`src/rtl/regfile_write_arbiter.sv`:
```
// regfile_write_arbiter
//
// Shares the register file's single write port between two writeback
// requesters (A: execute result, B: load result). After reset an optional
// clear sequence writes zero to x1..x(2^ADDR_W-1); afterwards requests are
// arbitrated round-robin with valid/ready handshakes.
//
// Ports:
//   clk           sole clock, rising edge
//   rst_n         synchronous active-low reset
//   a_valid/a_ready/a_addr/a_data   port A request, accept, address, data
//   b_valid/b_ready/b_addr/b_data   port B request, accept, address, data
//   write_address register-file write address (0 = no write)
//   write_data    register-file write data
//   init_done     registered, high once the clear sequence has completed
module regfile_write_arbiter #(
  parameter int DATA_W         = 32,
  parameter int ADDR_W         = 5,
  parameter int CLEAR_ON_RESET = 1
) (
  input  logic              clk,
  input  logic              rst_n,
  input  logic              a_valid,
  output logic              a_ready,
  input  logic [ADDR_W-1:0] a_addr,
  input  logic [DATA_W-1:0] a_data,
  input  logic              b_valid,
  output logic              b_ready,
  input  logic [ADDR_W-1:0] b_addr,
  input  logic [DATA_W-1:0] b_data,
  output logic [ADDR_W-1:0] write_address,
  output logic [DATA_W-1:0] write_data,
  output logic              init_done
);

  typedef enum logic [0:0] {
    ST_CLEAR = 1'b0,
    ST_RUN   = 1'b1
  } state_t;

  localparam logic [ADDR_W-1:0] ZERO_IDX = {ADDR_W{1'b0}};
  localparam logic [ADDR_W-1:0] ONE_IDX  = {{(ADDR_W-1){1'b0}}, 1'b1};
  localparam logic [ADDR_W-1:0] LAST_IDX = {ADDR_W{1'b1}};
  localparam logic              PRIO_A   = 1'b0;
  localparam logic              PRIO_B   = 1'b1;

  state_t            state_r, state_s;
  logic [ADDR_W-1:0] clr_idx_r, clr_idx_s;
  logic              prio_r, prio_s;
  logic              init_done_r, init_done_s;

  logic a_real_s, b_real_s, a_discard_s, b_discard_s;
  logic grant_a_s, grant_b_s;

  // Classify each request and pick the round-robin winner among real ones.
  always_comb begin
    a_real_s    = a_valid && (a_addr != ZERO_IDX);
    b_real_s    = b_valid && (b_addr != ZERO_IDX);
    a_discard_s = a_valid && (a_addr == ZERO_IDX);
    b_discard_s = b_valid && (b_addr == ZERO_IDX);
    grant_a_s   = a_real_s && (!b_real_s || (prio_r == PRIO_A));
    grant_b_s   = b_real_s && (!a_real_s || (prio_r == PRIO_B));
  end

  // Next-state and output decode; everything is forced idle while rst_n is low
  // so an in-flight handshake is dropped during reset cycles.
  always_comb begin
    state_s       = state_r;
    clr_idx_s     = clr_idx_r;
    prio_s        = prio_r;
    init_done_s   = init_done_r;
    a_ready       = 1'b0;
    b_ready       = 1'b0;
    write_address = ZERO_IDX;
    write_data    = {DATA_W{1'b0}};
    if (!rst_n) begin
      state_s = state_r;
    end else begin
      case (state_r)
        ST_CLEAR: begin
          write_address = clr_idx_r;
          // Stop on the last register instead of wrapping back to x0.
          if (clr_idx_r == LAST_IDX) begin
            state_s     = ST_RUN;
            init_done_s = 1'b1;
          end else begin
            clr_idx_s = clr_idx_r + ONE_IDX;
          end
        end
        ST_RUN: begin
          init_done_s = 1'b1;
          // Discards are always accepted but never write or move prio.
          a_ready = a_discard_s || grant_a_s;
          b_ready = b_discard_s || grant_b_s;
          if (grant_a_s) begin
            write_address = a_addr;
            write_data    = a_data;
            prio_s        = PRIO_B;
          end else if (grant_b_s) begin
            write_address = b_addr;
            write_data    = b_data;
            prio_s        = PRIO_A;
          end else begin
            prio_s = prio_r;
          end
        end
        default: begin
          state_s = ST_CLEAR;
        end
      endcase
    end
  end

  // State register with synchronous active-low reset.
  always_ff @(posedge clk) begin
    if (!rst_n) begin
      state_r     <= (CLEAR_ON_RESET != 0) ? ST_CLEAR : ST_RUN;
      clr_idx_r   <= ONE_IDX;
      prio_r      <= PRIO_A;
      init_done_r <= 1'b0;
    end else begin
      state_r     <= state_s;
      clr_idx_r   <= clr_idx_s;
      prio_r      <= prio_s;
      init_done_r <= init_done_s;
    end
  end

  assign init_done = init_done_r;

endmodule

```
`config.mk`:
```
export PLATFORM = asap7
export DESIGN_NAME = regfile_write_arbiter
export DESIGN_NICKNAME = d
export VERILOG_FILES = /design/src/rtl/regfile_write_arbiter.sv
export SDC_FILE = /design/constraint.sdc
export NUM_CORES = 1
export LEC_CHECK = 0
export BUFFER_PORTS_ARGS = -buffer_cell BUFx2_ASAP7_75t_R
export CAP_MARGIN = 0
export CORE_MARGIN = 1
export CORE_UTILIZATION = 38
export CORNER = TC
export CTS_BUF_LIST = BUFx16f_ASAP7_75t_R
export DETAILED_ROUTE_END_ITERATION = 16
export PLACE_DENSITY = 0.77
export RECOVER_POWER = 100
export SKIP_LAST_GASP = 1
export SYNTH_ARGS = -nofsm -noshare
export SYNTH_HDL_FRONTEND = slang
export SYNTH_SLANG_ARGS = --single-unit
```
`constraint.sdc`:
```
# times in ps, capacitances in fF
create_clock -name clk -period 320 [get_ports clk]
set_clock_uncertainty 15 [all_clocks]
set_input_delay 64 -clock clk [delete_from_list [all_inputs] [get_ports clk]]
set_output_delay 64 -clock clk [all_outputs]
set_load 10 [all_outputs]
```
`asap7_excerpts/config.mk`:
```
# Some lines of asap7/config.mk
# The design's config.mk overrides what is set with ?=.
export DONT_USE_CELLS          = *x1p*_ASAP7* *xp*_ASAP7*
export DONT_USE_CELLS          += SDF* ICG*
export MIN_ROUTING_LAYER       ?= M2
export MIN_CLK_ROUTING_LAYER   ?= M4
export MAX_ROUTING_LAYER       ?= M7
```
`asap7_excerpts/tech.lef`:
```
# Some lines of asap7/lef/asap7_tech_1x_201209.lef
LAYER M1
  TYPE ROUTING ;
  DIRECTION VERTICAL ;
  PITCH 0.036 ;
  WIDTH 0.018 ;
END M1
LAYER M2
  TYPE ROUTING ;
  DIRECTION HORIZONTAL ;
  WIDTH 0.018 ;
  PITCH 0.045 0.036 ;
END M2
LAYER M3
  TYPE ROUTING ;
  DIRECTION VERTICAL ;
  PITCH 0.036 ;
  WIDTH 0.018 ;
END M3
LAYER M4
  TYPE ROUTING ;
  DIRECTION HORIZONTAL ;
  PITCH 0.048 ;
  WIDTH 0.024 ;
END M4
LAYER M5
  TYPE ROUTING ;
  DIRECTION VERTICAL ;
  PITCH 0.048 ;
  WIDTH 0.024 ;
END M5
LAYER M6
  TYPE ROUTING ;
  DIRECTION HORIZONTAL ;
  PITCH 0.064 ;
  WIDTH 0.032 ;
END M6
LAYER M7
  TYPE ROUTING ;
  DIRECTION VERTICAL ;
  PITCH 0.064 ;
  WIDTH 0.032 ;
  TYPE ROUTING ;
  DIRECTION VERTICAL ;
END M7
# Some lines of asap7/lef/asap7sc7p5t_28_R_1x_220121a.lef
SITE asap7sc7p5t
  CLASS CORE ;
  SIZE 0.054 BY 0.270 ;
END asap7sc7p5t
```
`asap7_excerpts/setRC.tcl`:
```
# Some lines of asap7/setRC.tcl
# Resistance in kohm and capacitance in fF, per um of wire. Final timing uses extracted values instead.
set_layer_rc -layer M2 -resistance 4.62311E-02 -capacitance 1.84542E-01
set_layer_rc -layer M3 -resistance 3.63251E-02 -capacitance 1.53955E-01
set_layer_rc -layer M4 -resistance 2.03083E-02 -capacitance 1.89434E-01
set_layer_rc -layer M5 -resistance 1.93005E-02 -capacitance 1.71593E-01
set_layer_rc -layer M6 -resistance 1.18619E-02 -capacitance 1.76146E-01
set_layer_rc -layer M7 -resistance 1.25311E-02 -capacitance 1.47030E-01
set_wire_rc -signal -resistance 3.23151E-02 -capacitance 1.73323E-01
set_wire_rc -clock -resistance 5.13971E-02 -capacitance 1.44549E-01
```
`asap7_excerpts/cells.lib`:
```
/* An excerpt, not the whole library; the values are those that the flow read. Cells: for some kinds
   of gate, the type with the most total area after synthesis of run 1. Some cells of the worst
   setup path after synthesis of run 1 are included. Some of that path's arcs have their delay
   table, with only the index points near the path's slews and loads. The other tables are samples,
   cut to their first index points. Units and nominal conditions, the same in each file, are given
   once. Other cells, attributes and tables are omitted. */
/* asap7/lib/NLDM/asap7sc7p5t_AO_RVT_TT_nldm_211120.lib.gz */
library (asap7sc7p5t_AO_RVT_TT_nldm_211120) {
  delay_model : table_lookup;
  capacitive_load_unit (1,ff);
  leakage_power_unit : "1pW";
  time_unit : "1ps";
  voltage_unit : "1V";
  nom_temperature : 25;
  nom_voltage : 0.7;
  operating_conditions (PVT_0P7V_25C) {
    process : 1;
    temperature : 25;
    voltage : 0.7;
  }
  power_lut_template (power_template_7x7_x1) {
    variable_1 : input_transition_time;
    variable_2 : total_output_net_capacitance;
  }
  cell (AO33x2_ASAP7_75t_R) {
    area : 0.1458;
    leakage_power () {
      value : 179.423;
    }
    pin (Y) {
      direction : output;
      function : "(A1 * A2 * A3) + (B1 * B2 * B3)";
      internal_power () {
        related_pin : "B3";
        when : "(!A1 * !A2 * !A3 * B1 * B2)";
        rise_power (power_template_7x7_x1) {
          index_1 ("5, 10");
          index_2 ("1.44, 2.88, 5.76");
          values ( \
            "0.173274, 0.1786, 0.186729", \
            "0.171357, 0.176542, 0.184599" \
          );
        }
      }
    }
    pin (A1) {
      direction : input;
      capacitance : 0.492687;
    }
    pin (A2) {
      direction : input;
      capacitance : 0.428966;
    }
    pin (A3) {
      direction : input;
      capacitance : 0.462165;
    }
    pin (B1) {
      direction : input;
      capacitance : 0.525446;
    }
    pin (B2) {
      direction : input;
      capacitance : 0.467888;
    }
    pin (B3) {
      direction : input;
      capacitance : 0.489034;
    }
  }
}
/* asap7/lib/NLDM/asap7sc7p5t_INVBUF_RVT_TT_nldm_220122.lib.gz */
library (asap7sc7p5t_INVBUF_RVT_TT_nldm_211120) {
  lu_table_template (delay_template_7x7_x1) {
    variable_1 : input_net_transition;
    variable_2 : total_output_net_capacitance;
  }
  cell (BUFx6f_ASAP7_75t_R) {
    area : 0.1458;
    pin (Y) {
      direction : output;
      function : "A";
      timing () {
        related_pin : "A";
        timing_sense : positive_unate;
        timing_type : combinational;
        cell_rise (delay_template_7x7_x1) {
          index_1 ("10, 20, 40");
          index_2 ("2.88, 5.76");
          values ( \
            "16.4199, 18.8364", \
            "19.7255, 22.1322", \
            "24.7103, 27.1907" \
          );
        }
      }
    }
    pin (A) {
      direction : input;
      capacitance : 1.20287;
    }
  }
}
/* asap7/lib/NLDM/asap7sc7p5t_OA_RVT_TT_nldm_211120.lib.gz */
library (asap7sc7p5t_OA_RVT_TT_nldm_211120) {
  lu_table_template (delay_template_7x7_x1) {
    variable_1 : input_net_transition;
    variable_2 : total_output_net_capacitance;
  }
  cell (OA211x2_ASAP7_75t_R) {
    area : 0.11664;
    leakage_power () {
      value : 158.446;
    }
    pin (Y) {
      direction : output;
      function : "(A1 * B * C) + (A2 * B * C)";
      timing () {
        related_pin : "A1";
        timing_sense : positive_unate;
        timing_type : combinational;
        cell_rise (delay_template_7x7_x1) {
          index_1 ("10, 20");
          index_2 ("5.76, 11.52");
          values ( \
            "38.5085, 50.7298", \
            "41.5378, 53.7815" \
          );
        }
      }
    }
    pin (A1) {
      direction : input;
      capacitance : 0.488092;
    }
    pin (A2) {
      direction : input;
      capacitance : 0.516908;
    }
    pin (B) {
      direction : input;
      capacitance : 0.393812;
    }
    pin (C) {
      direction : input;
      capacitance : 0.404454;
    }
  }
}
/* asap7/lib/NLDM/asap7sc7p5t_SEQ_RVT_TT_nldm_220123.lib */
library (asap7sc7p5t_SEQ_RVT_TT_nldm_220123) {
  cell (DFFHQNx1_ASAP7_75t_R) {
    area : 0.2916;
    leakage_power () {
      value : 229.737;
    }
    pin (QN) {
      direction : output;
      function : "IQN";
    }
    pin (CLK) {
      direction : input;
      capacitance : 0.474736;
    }
    pin (D) {
      direction : input;
      capacitance : 0.558822;
    }
    ff (IQN,IQNN) {
      clocked_on : "CLK";
      next_state : "!D";
    }
  }
}
/* asap7/lib/NLDM/asap7sc7p5t_SIMPLE_RVT_TT_nldm_211120.lib.gz */
library (asap7sc7p5t_SIMPLE_RVT_TT_nldm_211120) {
  lu_table_template (delay_template_7x7_x1) {
    variable_1 : input_net_transition;
    variable_2 : total_output_net_capacitance;
  }
  cell (AND2x4_ASAP7_75t_R) {
    area : 0.1458;
    leakage_power () {
      value : 299.573;
    }
    pin (Y) {
      direction : output;
      function : "(A * B)";
    }
    pin (A) {
      direction : input;
      capacitance : 1.02282;
    }
    pin (B) {
      direction : input;
      capacitance : 0.986417;
    }
  }
  cell (AND3x1_ASAP7_75t_R) {
    area : 0.08748;
    pin (Y) {
      direction : output;
      function : "(A * B * C)";
      timing () {
        related_pin : "C";
        timing_sense : positive_unate;
        timing_type : combinational;
        cell_rise (delay_template_7x7_x1) {
          index_1 ("10, 20");
          index_2 ("0.72, 1.44");
          values ( \
            "24.2844, 28.0267", \
            "26.0358, 29.7683" \
          );
        }
      }
    }
    pin (A) {
      direction : input;
      capacitance : 0.589755;
    }
    pin (B) {
      direction : input;
      capacitance : 0.553015;
    }
    pin (C) {
      direction : input;
      capacitance : 0.55229;
    }
  }
  cell (NAND3x1_ASAP7_75t_R) {
    area : 0.16038;
    pin (Y) {
      direction : output;
      function : "(!A) + (!B) + (!C)";
      timing () {
        related_pin : "C";
        timing_sense : negative_unate;
        timing_type : combinational;
        cell_rise (delay_template_7x7_x1) {
          index_1 ("20, 40");
          index_2 ("0.72, 1.44, 2.88");
          values ( \
            "19.6811, 22.6392, 28.6298", \
            "26.6235, 30.1082, 36.1532" \
          );
        }
      }
    }
    pin (A) {
      direction : input;
      capacitance : 1.29358;
    }
    pin (B) {
      direction : input;
      capacitance : 1.26033;
    }
    pin (C) {
      direction : input;
      capacitance : 1.208;
    }
  }
  cell (OR5x1_ASAP7_75t_R) {
    area : 0.11664;
    pin (Y) {
      direction : output;
      function : "(A) + (B) + (C) + (D) + (E)";
      timing () {
        related_pin : "E";
        timing_sense : positive_unate;
        timing_type : combinational;
        cell_fall (delay_template_7x7_x1) {
          index_1 ("5, 10");
          index_2 ("1.44, 2.88");
          values ( \
            "49.9858, 57.2298", \
            "51.051, 58.3369" \
          );
        }
      }
    }
    pin (A) {
      direction : input;
      capacitance : 0.516661;
    }
    pin (B) {
      direction : input;
      capacitance : 0.469667;
    }
    pin (C) {
      direction : input;
      capacitance : 0.468006;
    }
    pin (D) {
      direction : input;
      capacitance : 0.468636;
    }
    pin (E) {
      direction : input;
      capacitance : 0.505944;
    }
  }
}
```
**Cells and area after synthesis of run 1, for the excerpt's cell types**

Instances and area:

| cell type | number | area (um^2) |
|---|---|---|
| AO33x2 | 32 | 4.666 |
| AND2x4 | 21 | 3.062 |
| DFFHQNx1 | 8 | 2.333 |
| OA211x2 | 7 | 0.816 |
| AND3x1 | 7 | 0.612 |
| OR5x1 | 4 | 0.467 |
| BUFx6f | 3 | 0.437 |
| NAND3x1 | 1 | 0.160 |
| other types (16) | 68 | 6.080 |
| total | 151 | 18.633 |

**Cell delays on the worst setup path before layout of run 1**

Ideal clock, no wire load.

- Path type: in2out
- Arrival at the input port: 64.0 ps

Arc by arc:

| cell type | pins | transitions | slew at the input (ps) | fanout | load (fF) | cell delay (ps) | output arrival (ps) |
|---|---|---|---|---|---|---|---|
| OR5x1 | E->Y | fall->fall | 0.0 | 3 | 2.30 | 53.2 | 117.2 |
| NAND3x1 | C->Y | fall->rise | 27.5 | 2 | 1.74 | 26.7 | 143.9 |
| BUFx6f | A->Y | rise->rise | 30.7 | 10 | 5.74 | 24.8 | 168.7 |
| BUFx6f | A->Y | rise->rise | 13.3 | 10 | 4.95 | 19.2 | 188.0 |
| AND3x1 | C->Y | rise->rise | 11.6 | 1 | 0.48 | 23.3 | 211.3 |
| OA211x2 | A1->Y | rise->rise | 10.9 | 1 | 10.00 | 47.8 | 259.1 |

- Arrival: 259.1 ps
- Data required time: 241.0 ps
- Slack: -18.1 ps

==> results of run 1 <==
==> Yosys cell counts, drive strengths merged <==
library cell	count
OA211	7
NAND2	7
AO33	32
OR4	1
AND2	41
AO221	2
NOR2	1
OR5	4
BUF	18
XNOR2	1
DFFHQN	8
INV	8
AO21	5
AND3	7
OR3	1
NAND3	2
AOI21	3
OA21	1
AND4	2
==> state kept, by name (all words and copies together), names as in the netlist <==
register and cells:
clr_idx_r 5, init_done 1, prio_r 1, state_r 1
==> tightest hold or removal path, delay by kind of cell, from the launching register on <==
family                 cells  cell delay, ps
AOI/OAI and AO/OA          1              21
DFF                        1              46
buffers and inverters      1              10
==> layer usage <==
metal  vias to the layer above  wire (microns)  part of all wire, %  GRT usage (%)
M2                        1181             234                   32           20.3
M6                           0               0                    0              0
M3                         240             336                   45           21.3
M5                           0              68                  9.2           5.29
M1                         870               -                    -              -
M4                          68             101                   14           4.22
M7                           -               0                    0              0
==> kinds of logic (layout without fill, tap and decap cells) <==
logic type | after synthesis | count (layout) | share of synthesized area [%]
and+or+nand+nor | 66 | 70 | 39.9
DFF | 8 | 8 | 12.5
xor gates and xnor gates | 1 | 1 | 0.861
buffers and inverters | 26 | 150 | 11.0
AOI/OAI and AO/OA | 50 | 50 | 35.8
==> how the worst max path moves through the flow <==
stage / end / depth (start not counted)
6_report: write_data[0] / 7
5_1_grt: write_address[2] / 7
4_1_cts: write_data[31] / 7
3_5_place_dp: write_data[19] / 6
3_3_place_gp: write_data[8] / 6
2_1_floorplan: write_address[1] / 6
==> timing repair <==
| action | CTS | global route |
|---|---|---|
| pin swaps | 10 | 13 |
| resized for setup | 132 | 30 |
| setup endpoints to repair | 39 | 39 |
| setup buffers | 2 | 0 |
| cloned | 5 | 4 |
==> power groups by stage <==
stage	clock (uW)	combinational (uW)	sequential [uW]
2_1_floorplan	0	34.9	34.5
3_3_place_gp	0	54.5	34.7
3_5_place_dp	0	54.7	34.8
4_1_cts	81.0	60.0	34.3
5_1_grt	82.7	65.7	34.5
6_report	80.4	63.9	34.4
==> cell type report <==
cell class	count	area share [%]
Multi-Input combinational cell	121	42.3
Inverter	8	0.948
Clock buffer	3	2.61
Tap cell	50	3.95
Timing Repair Buffer	139	43.9
Sequential cell	8	6.32
==> stage by stage <==
stage | instances | worst slack [ps] | hold WS, ps | instance area [sq um]
detailed placement | 315 | -56.9 | 50.4 | 29.3
finish | 329 | -43.8 | 50.6 | 36.9
global placement | 315 | -56.8 | 50.3 | 29.3
global route | 329 | -47.3 | 55.7 | 36.9
floorplan | 151 | -14.4 | 50.3 | 19.4
CTS | 325 | -41.1 | 51.3 | 35.4
==> impl_metrics.xml, run 1 <==
<?xml version="1.0" encoding="UTF-8"?>
<metrics>
  <group name="global_route">
    <metric name="grt_pass1_vias" unit="">2256</metric>
    <metric name="grt_use_total" unit="%">10.5</metric>
    <metric name="overflow" unit="">0</metric>
    <metric name="grt_first_pass_wirelength" unit="microns">1080</metric>
    <metric name="grt_start_max_net_pins" unit="">26</metric>
  </group>
  <group name="worst_hold_path">
    <metric name="min_delay_path_depth" unit="">2</metric>
    <metric name="hold_class" unit="">flop to flop</metric>
    <metric name="hold-path-endpoint" unit="">init_done$_SDFFE_PN0P_</metric>
    <metric name="hp_start" unit="">init_done$_SDFFE_PN0P_</metric>
  </group>
  <group name="critical_path">
    <metric name="startpoint" unit="">b_addr[2]</metric>
    <metric name="crit_path_max_incr_delay" unit="ps">63</metric>
    <metric name="crit_path_max_fanout" unit="">14</metric>
    <metric name="setup.worst_path.end_class" unit="">output port</metric>
    <metric name="critical_path.top_delay_family" unit="">simple AND/OR/NAND/NOR gates</metric>
    <metric name="worstReg2RegEnd" unit="">clr_idx_r[1]$_SDFFE_PN0P_</metric>
    <metric name="rr_worst_depth" unit="">4</metric>
    <metric name="rr_startpoint" unit="">clr_idx_r[1]$_SDFFE_PN0P_</metric>
    <metric name="cpMaxStageDelayCell" unit="">OR5x1_ASAP7_75t_R</metric>
    <metric name="reg2reg_slack" unit="ps">91</metric>
    <metric name="critPathBufInv" unit="">3</metric>
    <metric name="crit_path_frequent_cell" unit="">BUFx12f_ASAP7_75t_R</metric>
    <metric name="worst-setup-path-type" unit="">primary input to output port</metric>
    <metric name="cp_data_required_time" unit="ps">241</metric>
    <metric name="crit_path_start_kind" unit="">primary input</metric>
    <metric name="timing.critical_path.arrival" unit="ps">285</metric>
    <metric name="worst_path_cell_chain" unit="">BUFx12f, OR5x1, AND2x4, BUFx12f, AO33x2, AND2x2, BUFx6f</metric>
  </group>
  <group name="pwr">
    <metric name="static-leakage-power" unit="uW">0.0534</metric>
    <metric name="vdd_ir_drop_max" unit="V">0.00240</metric>
    <metric name="p_clk_share" unit="%">45.0</metric>
    <metric name="power.combinational.fraction" unit="%">35.7</metric>
    <metric name="power.share.sequential" unit="%">19.2</metric>
    <metric name="internal-power" unit="uW">135</metric>
    <metric name="power_density" unit="nW/um^2">4840</metric>
    <metric name="netSwitchingPower" unit="uW">43.3</metric>
    <metric name="p_sw_share" unit="%">24.2</metric>
    <metric name="design_power_total" unit="uW">179</metric>
  </group>
  <group name="floorplan">
    <metric name="placement_rows" unit="">25</metric>
    <metric name="die_width" unit="microns">9.00</metric>
    <metric name="start_util" unit="%">39.6</metric>
    <metric name="num_io_pins" unit="">118</metric>
    <metric name="fp.coreArea" unit="sq um">47.0</metric>
    <metric name="die-area" unit="sq um">81.0</metric>
    <metric name="die_height" unit="microns">9.00</metric>
  </group>
  <group name="sta">
    <metric name="final_critical_path_setup_slack" unit="ps">-43.8</metric>
    <metric name="rsz0062_at_grt" unit="">yes</metric>
    <metric name="min_period" unit="ps">364</metric>
    <metric name="layout_worst_path_cycle_share" unit="%">114</metric>
    <metric name="setup-violations-final" unit="">39</metric>
    <metric name="max_slew_margin" unit="%">81.8</metric>
    <metric name="timing.final.max_slew_violations" unit="">0</metric>
    <metric name="worst_pin_slew" unit="ps">58.3</metric>
    <metric name="max_clock_freq" unit="GHz">2.75</metric>
    <metric name="timing_hold_violations_final" unit="">0</metric>
    <metric name="totalNegativeSetupSlack" unit="ps">-1569</metric>
  </group>
  <group name="placed_design">
    <metric name="gp_congestion" unit="">0.525</metric>
    <metric name="io_buffers" unit="">117</metric>
    <metric name="dpl.hpwl" unit="microns">492</metric>
  </group>
  <group name="routing">
    <metric name="routed_via_density" unit="">7.17</metric>
    <metric name="vias" unit="">2359</metric>
    <metric name="drc_errors" unit="">0</metric>
    <metric name="drtIter0Drc" unit="">85</metric>
    <metric name="detailedRoute.firstPassIterationCount" unit="">4</metric>
    <metric name="drt-total-wl" unit="microns">741</metric>
    <metric name="post_drt_wl_per_cell" unit="microns">2.25</metric>
    <metric name="ant_nets" unit="">0</metric>
  </group>
  <group name="synthesis">
    <metric name="synth_sequential_area_ratio" unit="%">12.5</metric>
    <metric name="synth.area.top_cells" unit="">AO33x2_ASAP7_75t_R, AND2x4_ASAP7_75t_R, DFFHQNx1_ASAP7_75t_R, AND2x2_ASAP7_75t_R, OA211x2_ASAP7_75t_R</metric>
    <metric name="yosys.area.top_type" unit="">AO33x2_ASAP7_75t_R</metric>
    <metric name="synth.distinct_cells" unit="">24</metric>
    <metric name="synth_top_area_share" unit="%">25.0</metric>
    <metric name="postSynthNetCount" unit="">229</metric>
    <metric name="netlist_area_before_placement" unit="sq um">18.6</metric>
    <metric name="syn_inst" unit="">151</metric>
    <metric name="syn_avg_cell_area" unit="sq um">0.123</metric>
    <metric name="synth-seq-cells" unit="">8</metric>
    <metric name="ys.warnings.count" unit="">1</metric>
  </group>
  <group name="clock_tree">
    <metric name="cts.hold.buffers_added" unit="">0</metric>
    <metric name="worst_skew_pair.late_latency" unit="ps">35</metric>
    <metric name="cts_tree" unit="">done</metric>
    <metric name="cts.sink_count" unit="">8</metric>
    <metric name="buffer_type_at_the_clock_tree_root" unit="">BUFx16f_ASAP7_75t_R</metric>
    <metric name="clkTransAtPathRegs" unit="ps">7</metric>
    <metric name="tritoncts.num_buffers" unit="">3</metric>
    <metric name="cts_buffer_depth" unit="">2</metric>
    <metric name="cts_max_level" unit="">1</metric>
  </group>
  <group name="finish">
    <metric name="register_area" unit="sq um">2.33</metric>
    <metric name="most-common-layout-cells" unit="">BUFx2_ASAP7_75t_R, AND2x4_ASAP7_75t_R, BUFx6f_ASAP7_75t_R</metric>
    <metric name="design.final.nets" unit="">359</metric>
    <metric name="antenna_cells_inserted" unit="">0</metric>
    <metric name="multi_input_area" unit="sq um">15.6</metric>
    <metric name="utilization" unit="%">78.5</metric>
    <metric name="layout_commonest_cell" unit="">BUFx2_ASAP7_75t_R</metric>
    <metric name="p_r_area_growth_vs_syn" unit="%">98.1</metric>
    <metric name="n_fill_cell" unit="">197</metric>
    <metric name="drive_above_1_share" unit="%">83.2</metric>
  </group>
  <group name="flow_run">
    <metric name="drv.max_cap_violation_count" unit="">0</metric>
  </group>
  <group name="outcome">
    <metric name="run_status" unit="">finished with violations</metric>
    <metric name="violations" unit="">negative setup slack</metric>
  </group>
</metrics>
(Power assumes the default switching activity.)
==> inputs of run 2 (changes only) <==
PLACE_DENSITY = unset   (was 0.77)
PLACE_DENSITY_LB_ADDON = 0.12   (was unset)
==> run 2 against run 1 <==
  * Sequential share of layout area is 0.94 points higher
  * Clock power about the same
  * Register-to-register slack lost 5 ps
  * Clock-buffer cell count did not move
  * Routed wire length fell by 15%
  * Die area stayed put
  * Critical path depth did not move
  * Sequential power hardly changed
  * Design area down 13%
  * The run still ends with negative setup slack unresolved
  * Fmax fell by 1.2%
  * Largest power group unchanged
  * Global-route usage is 1.6 points lower
==> impl_metrics.xml, run 2 (synthesis results as in run 1) <==
<?xml version="1.0" encoding="UTF-8"?>
<metrics>
  <group name="outcome">
    <metric name="run_status" unit="">finished with violations</metric>
    <metric name="violations" unit="">negative setup slack</metric>
  </group>
  <group name="global_route">
    <metric name="grt_first_pass_wirelength" unit="microns">931</metric>
    <metric name="grt_start_max_net_pins" unit="">23</metric>
    <metric name="overflow" unit="">0</metric>
    <metric name="grt.busiest_layer" unit="">M2</metric>
    <metric name="grt_pass1_vias" unit="">2068</metric>
    <metric name="grt_util_m4" unit="%">5.99</metric>
    <metric name="grt_use_total" unit="%">8.93</metric>
    <metric name="grt.m2_usage" unit="%">19.7</metric>
    <metric name="grt.m3_usage" unit="%">15.7</metric>
  </group>
  <group name="finish">
    <metric name="register_area" unit="sq um">2.33</metric>
    <metric name="drive_above_1_share" unit="%">82.8</metric>
    <metric name="design.final.nets" unit="">354</metric>
    <metric name="register_ranked_first_by_flip_flop_count" unit="">clr_idx_r</metric>
    <metric name="n_fill_cell" unit="">263</metric>
    <metric name="antenna_cells_inserted" unit="">0</metric>
    <metric name="most-common-layout-cells" unit="">BUFx2_ASAP7_75t_R, BUFx3_ASAP7_75t_R, AO33x2_ASAP7_75t_R</metric>
    <metric name="layout_commonest_cell" unit="">BUFx2_ASAP7_75t_R</metric>
    <metric name="utilization" unit="%">68.4</metric>
    <metric name="multi_input_area" unit="sq um">15.0</metric>
    <metric name="p_r_area_growth_vs_syn" unit="%">72.5</metric>
    <metric name="largest_register_ffs" unit="">5</metric>
  </group>
  <group name="flow_run">
    <metric name="drv.max_cap_violation_count" unit="">0</metric>
  </group>
  <group name="routing">
    <metric name="drc_errors" unit="">0</metric>
    <metric name="drtIter0Drc" unit="">60</metric>
    <metric name="ant_nets" unit="">0</metric>
    <metric name="vias" unit="">2150</metric>
    <metric name="post_drt_wl_per_cell" unit="microns">1.94</metric>
    <metric name="detailedRoute.firstPassIterationCount" unit="">4</metric>
    <metric name="routed_via_density" unit="">6.64</metric>
    <metric name="drt-total-wl" unit="microns">627</metric>
  </group>
  <group name="clock_tree">
    <metric name="buffer_type_at_the_clock_tree_root" unit="">BUFx16f_ASAP7_75t_R</metric>
    <metric name="cts.hold.buffers_added" unit="">0</metric>
    <metric name="cts_tree" unit="">done</metric>
    <metric name="clkTransAtPathRegs" unit="ps">7</metric>
    <metric name="worst_skew_pair.late_latency" unit="ps">35</metric>
    <metric name="cts.sink_count" unit="">8</metric>
    <metric name="cts_max_level" unit="">1</metric>
    <metric name="cts_buffer_depth" unit="">2</metric>
    <metric name="tritoncts.num_buffers" unit="">3</metric>
    <metric name="postCtsSetupRepairBufs" unit="">0</metric>
  </group>
  <group name="critical_path">
    <metric name="startpoint" unit="">b_addr[1]</metric>
    <metric name="crit_path_start_kind" unit="">primary input</metric>
    <metric name="reg2reg_slack" unit="ps">86</metric>
    <metric name="rr_worst_depth" unit="">4</metric>
    <metric name="cp_data_required_time" unit="ps">241</metric>
    <metric name="setup.worst_path.end_class" unit="">output port</metric>
    <metric name="worstReg2RegEnd" unit="">clr_idx_r[1]$_SDFFE_PN0P_</metric>
    <metric name="timing.critical_path.arrival" unit="ps">289</metric>
    <metric name="rr_startpoint" unit="">clr_idx_r[1]$_SDFFE_PN0P_</metric>
    <metric name="cp-endpoint" unit="">write_data[4]</metric>
    <metric name="worst-setup-path-type" unit="">primary input to output port</metric>
    <metric name="crit_path_max_fanout" unit="">22</metric>
  </group>
  <group name="sta">
    <metric name="timing_hold_violations_final" unit="">0</metric>
    <metric name="worst_pin_slew" unit="ps">59.0</metric>
    <metric name="min_period" unit="ps">368</metric>
    <metric name="rsz0062_at_grt" unit="">yes</metric>
    <metric name="setup-violations-final" unit="">39</metric>
    <metric name="max_clock_freq" unit="GHz">2.72</metric>
    <metric name="final_critical_path_setup_slack" unit="ps">-48.1</metric>
    <metric name="totalNegativeSetupSlack" unit="ps">-1670</metric>
    <metric name="layout_worst_path_cycle_share" unit="%">115</metric>
    <metric name="max_slew_margin" unit="%">81.6</metric>
    <metric name="timing.final.max_slew_violations" unit="">0</metric>
  </group>
  <group name="pwr">
    <metric name="vdd_ir_drop_max" unit="V">0.00211</metric>
    <metric name="power_density" unit="nW/um^2">5370</metric>
    <metric name="static-leakage-power" unit="uW">0.0390</metric>
  </group>
  <group name="floorplan">
    <metric name="num_io_pins" unit="">118</metric>
    <metric name="placement_rows" unit="">25</metric>
    <metric name="die_height" unit="microns">9.00</metric>
    <metric name="die-area" unit="sq um">81.0</metric>
    <metric name="die_width" unit="microns">9.00</metric>
    <metric name="start_util" unit="%">39.6</metric>
    <metric name="fp.coreArea" unit="sq um">47.0</metric>
  </group>
  <group name="placed_design">
    <metric name="dpl.hpwl" unit="microns">478</metric>
    <metric name="io_buffers" unit="">117</metric>
    <metric name="gp_congestion" unit="">0.528</metric>
  </group>
  <group name="worst_hold_path">
    <metric name="hold_class" unit="">flop to flop</metric>
  </group>
</metrics>
## run 2: cell count changes in the layout (fill, tap and decap cells not counted), moves of 4 or more
cell / before / now
BUFx3_ASAP7_75t_R: 13 / 33
BUFx4f_ASAP7_75t_R: 4 / 20
BUFx6f_ASAP7_75t_R: 34 / 7
BUFx2_ASAP7_75t_R: 71 / 76
BUFx12f_ASAP7_75t_R: 17 / 1
AND2x4_ASAP7_75t_R: 34 / 30
## run 2: worst min-delay path by stage
stage	to	startpoint	slack, ps	cells after the start
floorplan	clr_idx_r[4]$_SDFFE_PN0P_	clr_idx_r[4]$_SDFFE_PN0P_	50	1
global placement	init_done$_SDFFE_PN0P_	init_done$_SDFFE_PN0P_	50	2
detailed placement	init_done$_SDFFE_PN0P_	init_done$_SDFFE_PN0P_	50	2
CTS	init_done$_SDFFE_PN0P_	init_done$_SDFFE_PN0P_	51	2
global route	init_done$_SDFFE_PN0P_	init_done$_SDFFE_PN0P_	55	2
finish	init_done$_SDFFE_PN0P_	init_done$_SDFFE_PN0P_	51	2
## run 2: cell type report
class,instances,area share (%)
clock buffers,3,2.99
well taps,50,4.54
repair buffers,137,37.5
multi-input cells,118,46.7
flip-flops and latches,8,7.26
inverters,8,1.09
## run 2: per-stage QoR
step	instance area, sq um	total power [uW]	hold WS [ps]	std cells	setup WS (ps)
floorplan	19.4	69.4	50.3	151	-14.4
global placement	29.4	89.1	50.2	320	-56.5
detailed placement	29.4	89.1	50.2	320	-58.0
CTS	31.6	172	51.1	324	-48.4
global route	32.1	177	54.9	324	-53.4
finish	32.1	173	50.5	324	-48.1
## run 2: layer usage
metal	vias to the layer above	wire length, microns
M7	-	0
M5	0	35
M2	1078	225
M4	42	110
M6	0	0
M3	172	255
M1	858	-
## run 2: timing repair
action                                  CTS  global route
pin swaps                                 4             1
endpoints found under the hold margin     0             0
resized for setup                        56            18
endpoints found under the setup margin   39            39
cloned                                    1             0
## run 2: where the power goes
group	internal (uW)	switching [uW]	leakage [uW]
clock	64.5	15.7	0.00153
sequential	32.0	2.41	0.00177
combinational	34.9	23.0	0.0357
## run 2: critical path, cell delays in order
cell and delay, ps:
BUFx2_ASAP7_75t_R 16, OR5x1_ASAP7_75t_R 58, AND2x2_ASAP7_75t_R 29, BUFx6f_ASAP7_75t_R 25
AO33x2_ASAP7_75t_R 44, AND2x4_ASAP7_75t_R 19, BUFx3_ASAP7_75t_R 28
==> inputs of run 3 (changes only) <==
CTS_CLUSTER_DIAMETER = 20   (was unset)
SKIP_LAST_GASP = unset   (was 1)
==> run 3 against run 2 <==
  * The run still ends with negative setup slack unresolved
  * Register-to-register slack about the same
  * Design area is 18% higher
  * Clock-buffer cell count stayed put
  * Sequential share of layout area is 1.1 points lower
  * Largest cell class is now buffers
  * Critical path type unchanged
  * Flip-flop and latch count unchanged
  * Critical path depth did not move
  * Power grew 1.8%
  * Fmax rose by 0.93%
==> impl_metrics.xml, run 3 (synthesis results as in run 1) <==
<?xml version="1.0" encoding="UTF-8"?>
<metrics>
  <group name="floorplan">
    <metric name="die_height" unit="microns">9.00</metric>
    <metric name="placement_rows" unit="">25</metric>
    <metric name="die-area" unit="sq um">81.0</metric>
    <metric name="start_util" unit="%">39.6</metric>
    <metric name="fp.coreArea" unit="sq um">47.0</metric>
    <metric name="num_io_pins" unit="">118</metric>
    <metric name="die_width" unit="microns">9.00</metric>
  </group>
  <group name="sta">
    <metric name="max_slew_margin" unit="%">81.7</metric>
    <metric name="max_clock_freq" unit="GHz">2.74</metric>
    <metric name="layout_worst_path_cycle_share" unit="%">114</metric>
    <metric name="timing.final.max_slew_violations" unit="">0</metric>
    <metric name="worst_pin_slew" unit="ps">58.6</metric>
    <metric name="final_critical_path_setup_slack" unit="ps">-44.7</metric>
    <metric name="timing_hold_violations_final" unit="">0</metric>
    <metric name="rsz0062_at_grt" unit="">yes</metric>
    <metric name="min_period" unit="ps">365</metric>
    <metric name="setup-violations-final" unit="">39</metric>
  </group>
  <group name="global_route">
    <metric name="grt_pass1_vias" unit="">2090</metric>
    <metric name="grt_start_max_net_pins" unit="">23</metric>
    <metric name="overflow" unit="">0</metric>
    <metric name="grt_first_pass_wirelength" unit="microns">1010</metric>
    <metric name="grt_use_total" unit="%">9.81</metric>
  </group>
  <group name="finish">
    <metric name="p_r_area_growth_vs_syn" unit="%">103</metric>
    <metric name="drive_above_1_share" unit="%">82.8</metric>
    <metric name="largest_register_ffs" unit="">5</metric>
    <metric name="layout.cell_area.non_filler" unit="sq um">37.8</metric>
    <metric name="register_ranked_first_by_flip_flop_count" unit="">clr_idx_r</metric>
    <metric name="n_fill_cell" unit="">202</metric>
    <metric name="antenna_cells_inserted" unit="">0</metric>
    <metric name="design.final.nets" unit="">354</metric>
    <metric name="register_area" unit="sq um">2.33</metric>
    <metric name="layout_commonest_cell" unit="">BUFx2_ASAP7_75t_R</metric>
    <metric name="most-common-layout-cells" unit="">BUFx2_ASAP7_75t_R, AND2x4_ASAP7_75t_R, AO33x2_ASAP7_75t_R, BUFx12f_ASAP7_75t_R, BUFx6f_ASAP7_75t_R</metric>
    <metric name="utilization" unit="%">80.4</metric>
    <metric name="multi_input_area" unit="sq um">15.2</metric>
  </group>
  <group name="clock_tree">
    <metric name="cts_tree" unit="">done</metric>
    <metric name="worst_skew_pair.late_latency" unit="ps">35</metric>
    <metric name="cts.hold.buffers_added" unit="">0</metric>
    <metric name="clkTransAtPathRegs" unit="ps">7</metric>
    <metric name="cts.sink_count" unit="">8</metric>
    <metric name="cts_max_level" unit="">1</metric>
    <metric name="buffer_type_at_the_clock_tree_root" unit="">BUFx16f_ASAP7_75t_R</metric>
    <metric name="postCtsSetupRepairBufs" unit="">0</metric>
    <metric name="tritoncts.num_buffers" unit="">3</metric>
    <metric name="cts_buffer_depth" unit="">2</metric>
  </group>
  <group name="critical_path">
    <metric name="timing.critical_path.arrival" unit="ps">286</metric>
    <metric name="worst-setup-path-type" unit="">primary input to output port</metric>
    <metric name="rr_startpoint" unit="">clr_idx_r[1]$_SDFFE_PN0P_</metric>
    <metric name="crit_path_max_fanout" unit="">22</metric>
    <metric name="startpoint" unit="">b_addr[2]</metric>
    <metric name="setup.worst_path.end_class" unit="">output port</metric>
    <metric name="crit_path_start_kind" unit="">primary input</metric>
    <metric name="cp_data_required_time" unit="ps">241</metric>
  </group>
  <group name="pwr">
    <metric name="static-leakage-power" unit="uW">0.0582</metric>
    <metric name="vdd_ir_drop_max" unit="V">0.00218</metric>
    <metric name="power_density" unit="nW/um^2">4640</metric>
  </group>
  <group name="worst_hold_path">
    <metric name="hp_start" unit="">init_done$_SDFFE_PN0P_</metric>
    <metric name="hold_class" unit="">flop to flop</metric>
  </group>
  <group name="routing">
    <metric name="drc_errors" unit="">0</metric>
    <metric name="detailedRoute.firstPassIterationCount" unit="">4</metric>
    <metric name="drt-total-wl" unit="microns">733</metric>
    <metric name="vias" unit="">2273</metric>
    <metric name="post_drt_wl_per_cell" unit="microns">2.26</metric>
    <metric name="ant_nets" unit="">0</metric>
    <metric name="routed_via_density" unit="">7.02</metric>
    <metric name="drtIter0Drc" unit="">29</metric>
  </group>
  <group name="flow_run">
    <metric name="drv.max_cap_violation_count" unit="">0</metric>
  </group>
  <group name="placed_design">
    <metric name="dpl_cell_area" unit="sq um">29.4</metric>
    <metric name="dpl.hpwl" unit="microns">478</metric>
    <metric name="gp_congestion" unit="">0.528</metric>
    <metric name="place_ws" unit="ps">-58.0</metric>
    <metric name="io_buffers" unit="">117</metric>
  </group>
  <group name="outcome">
    <metric name="violations" unit="">negative setup slack</metric>
    <metric name="run_status" unit="">finished with violations</metric>
  </group>
</metrics>
[run 3: cell count changes in the layout (fill, tap and decap cells not counted)]
cell                 change
BUFx6f_ASAP7_75t_R       +9
BUFx3_ASAP7_75t_R       -20
BUFx2_ASAP7_75t_R        -3
BUFx12f_ASAP7_75t_R     +31
AND2x2_ASAP7_75t_R       -3
BUFx4f_ASAP7_75t_R      -17
AND2x4_ASAP7_75t_R       +3
[run 3: worst max-delay path, stage by stage]
cell	delay, ps
BUFx3_ASAP7_75t_R	15
OR5x1_ASAP7_75t_R	56
AND2x2_ASAP7_75t_R	32
BUFx6f_ASAP7_75t_R	25
AO33x2_ASAP7_75t_R	46
AND2x4_ASAP7_75t_R	22
BUFx12f_ASAP7_75t_R	20
[run 3: power breakdown]
part	switching, uW	internal (uW)
logic	24.5	36.7
clock network	15.4	64.5
registers	2.41	32.0
[run 3: timing repair]
item                                    CTS  global route
endpoints found under the setup margin   39            39
pin swaps                                 4             3
gates resized for setup                 123            50
cloned                                    1             0
[run 3: area by class of cell]
type,count,area share (%)
Clock buffer,3,2.54
Timing Repair Buffer,137,46.4
Multi-Input combinational cell,118,40.1
Tap cell,50,3.86
Inverter,8,0.925
Sequential cell,8,6.17
[run 3: worst paths after layout]
| kind | to | slack (ps) | depth (start not counted) |
|---|---|---|---|
| min reg2reg | init_done$_SDFFE_PN0P_ | 51 | 2 |
| max reg2reg | clr_idx_r[1]$_SDFFE_PN0P_ | 85 | 4 |
| max | write_data[20] | -45 | 7 |
| min | init_done$_SDFFE_PN0P_ | 51 | 2 |
[run 3: per-layer routing]
metal	vias to the layer above	part of all wire [%]	global-route usage, %	routed length [microns]
M2	1135	33	21.8	241
M6	0	0	0	0
M4	44	18	5.94	129
M1	858	-	-	-
M5	0	5.5	2.78	40
M7	-	0	0	0
M3	236	44	17.6	321
[run 3: through the flow]
step	total power (uW)	hold slack, ps	std cells	setup TNS, ps
2_1_floorplan	69.4	50.3	151	-291
3_3_place_gp	89.1	50.2	320	-2068
3_5_place_dp	89.1	50.2	320	-2126
4_1_cts	173	51.1	324	-1466
5_1_grt	180	54.9	324	-1594
6_report	176	50.7	324	-1458
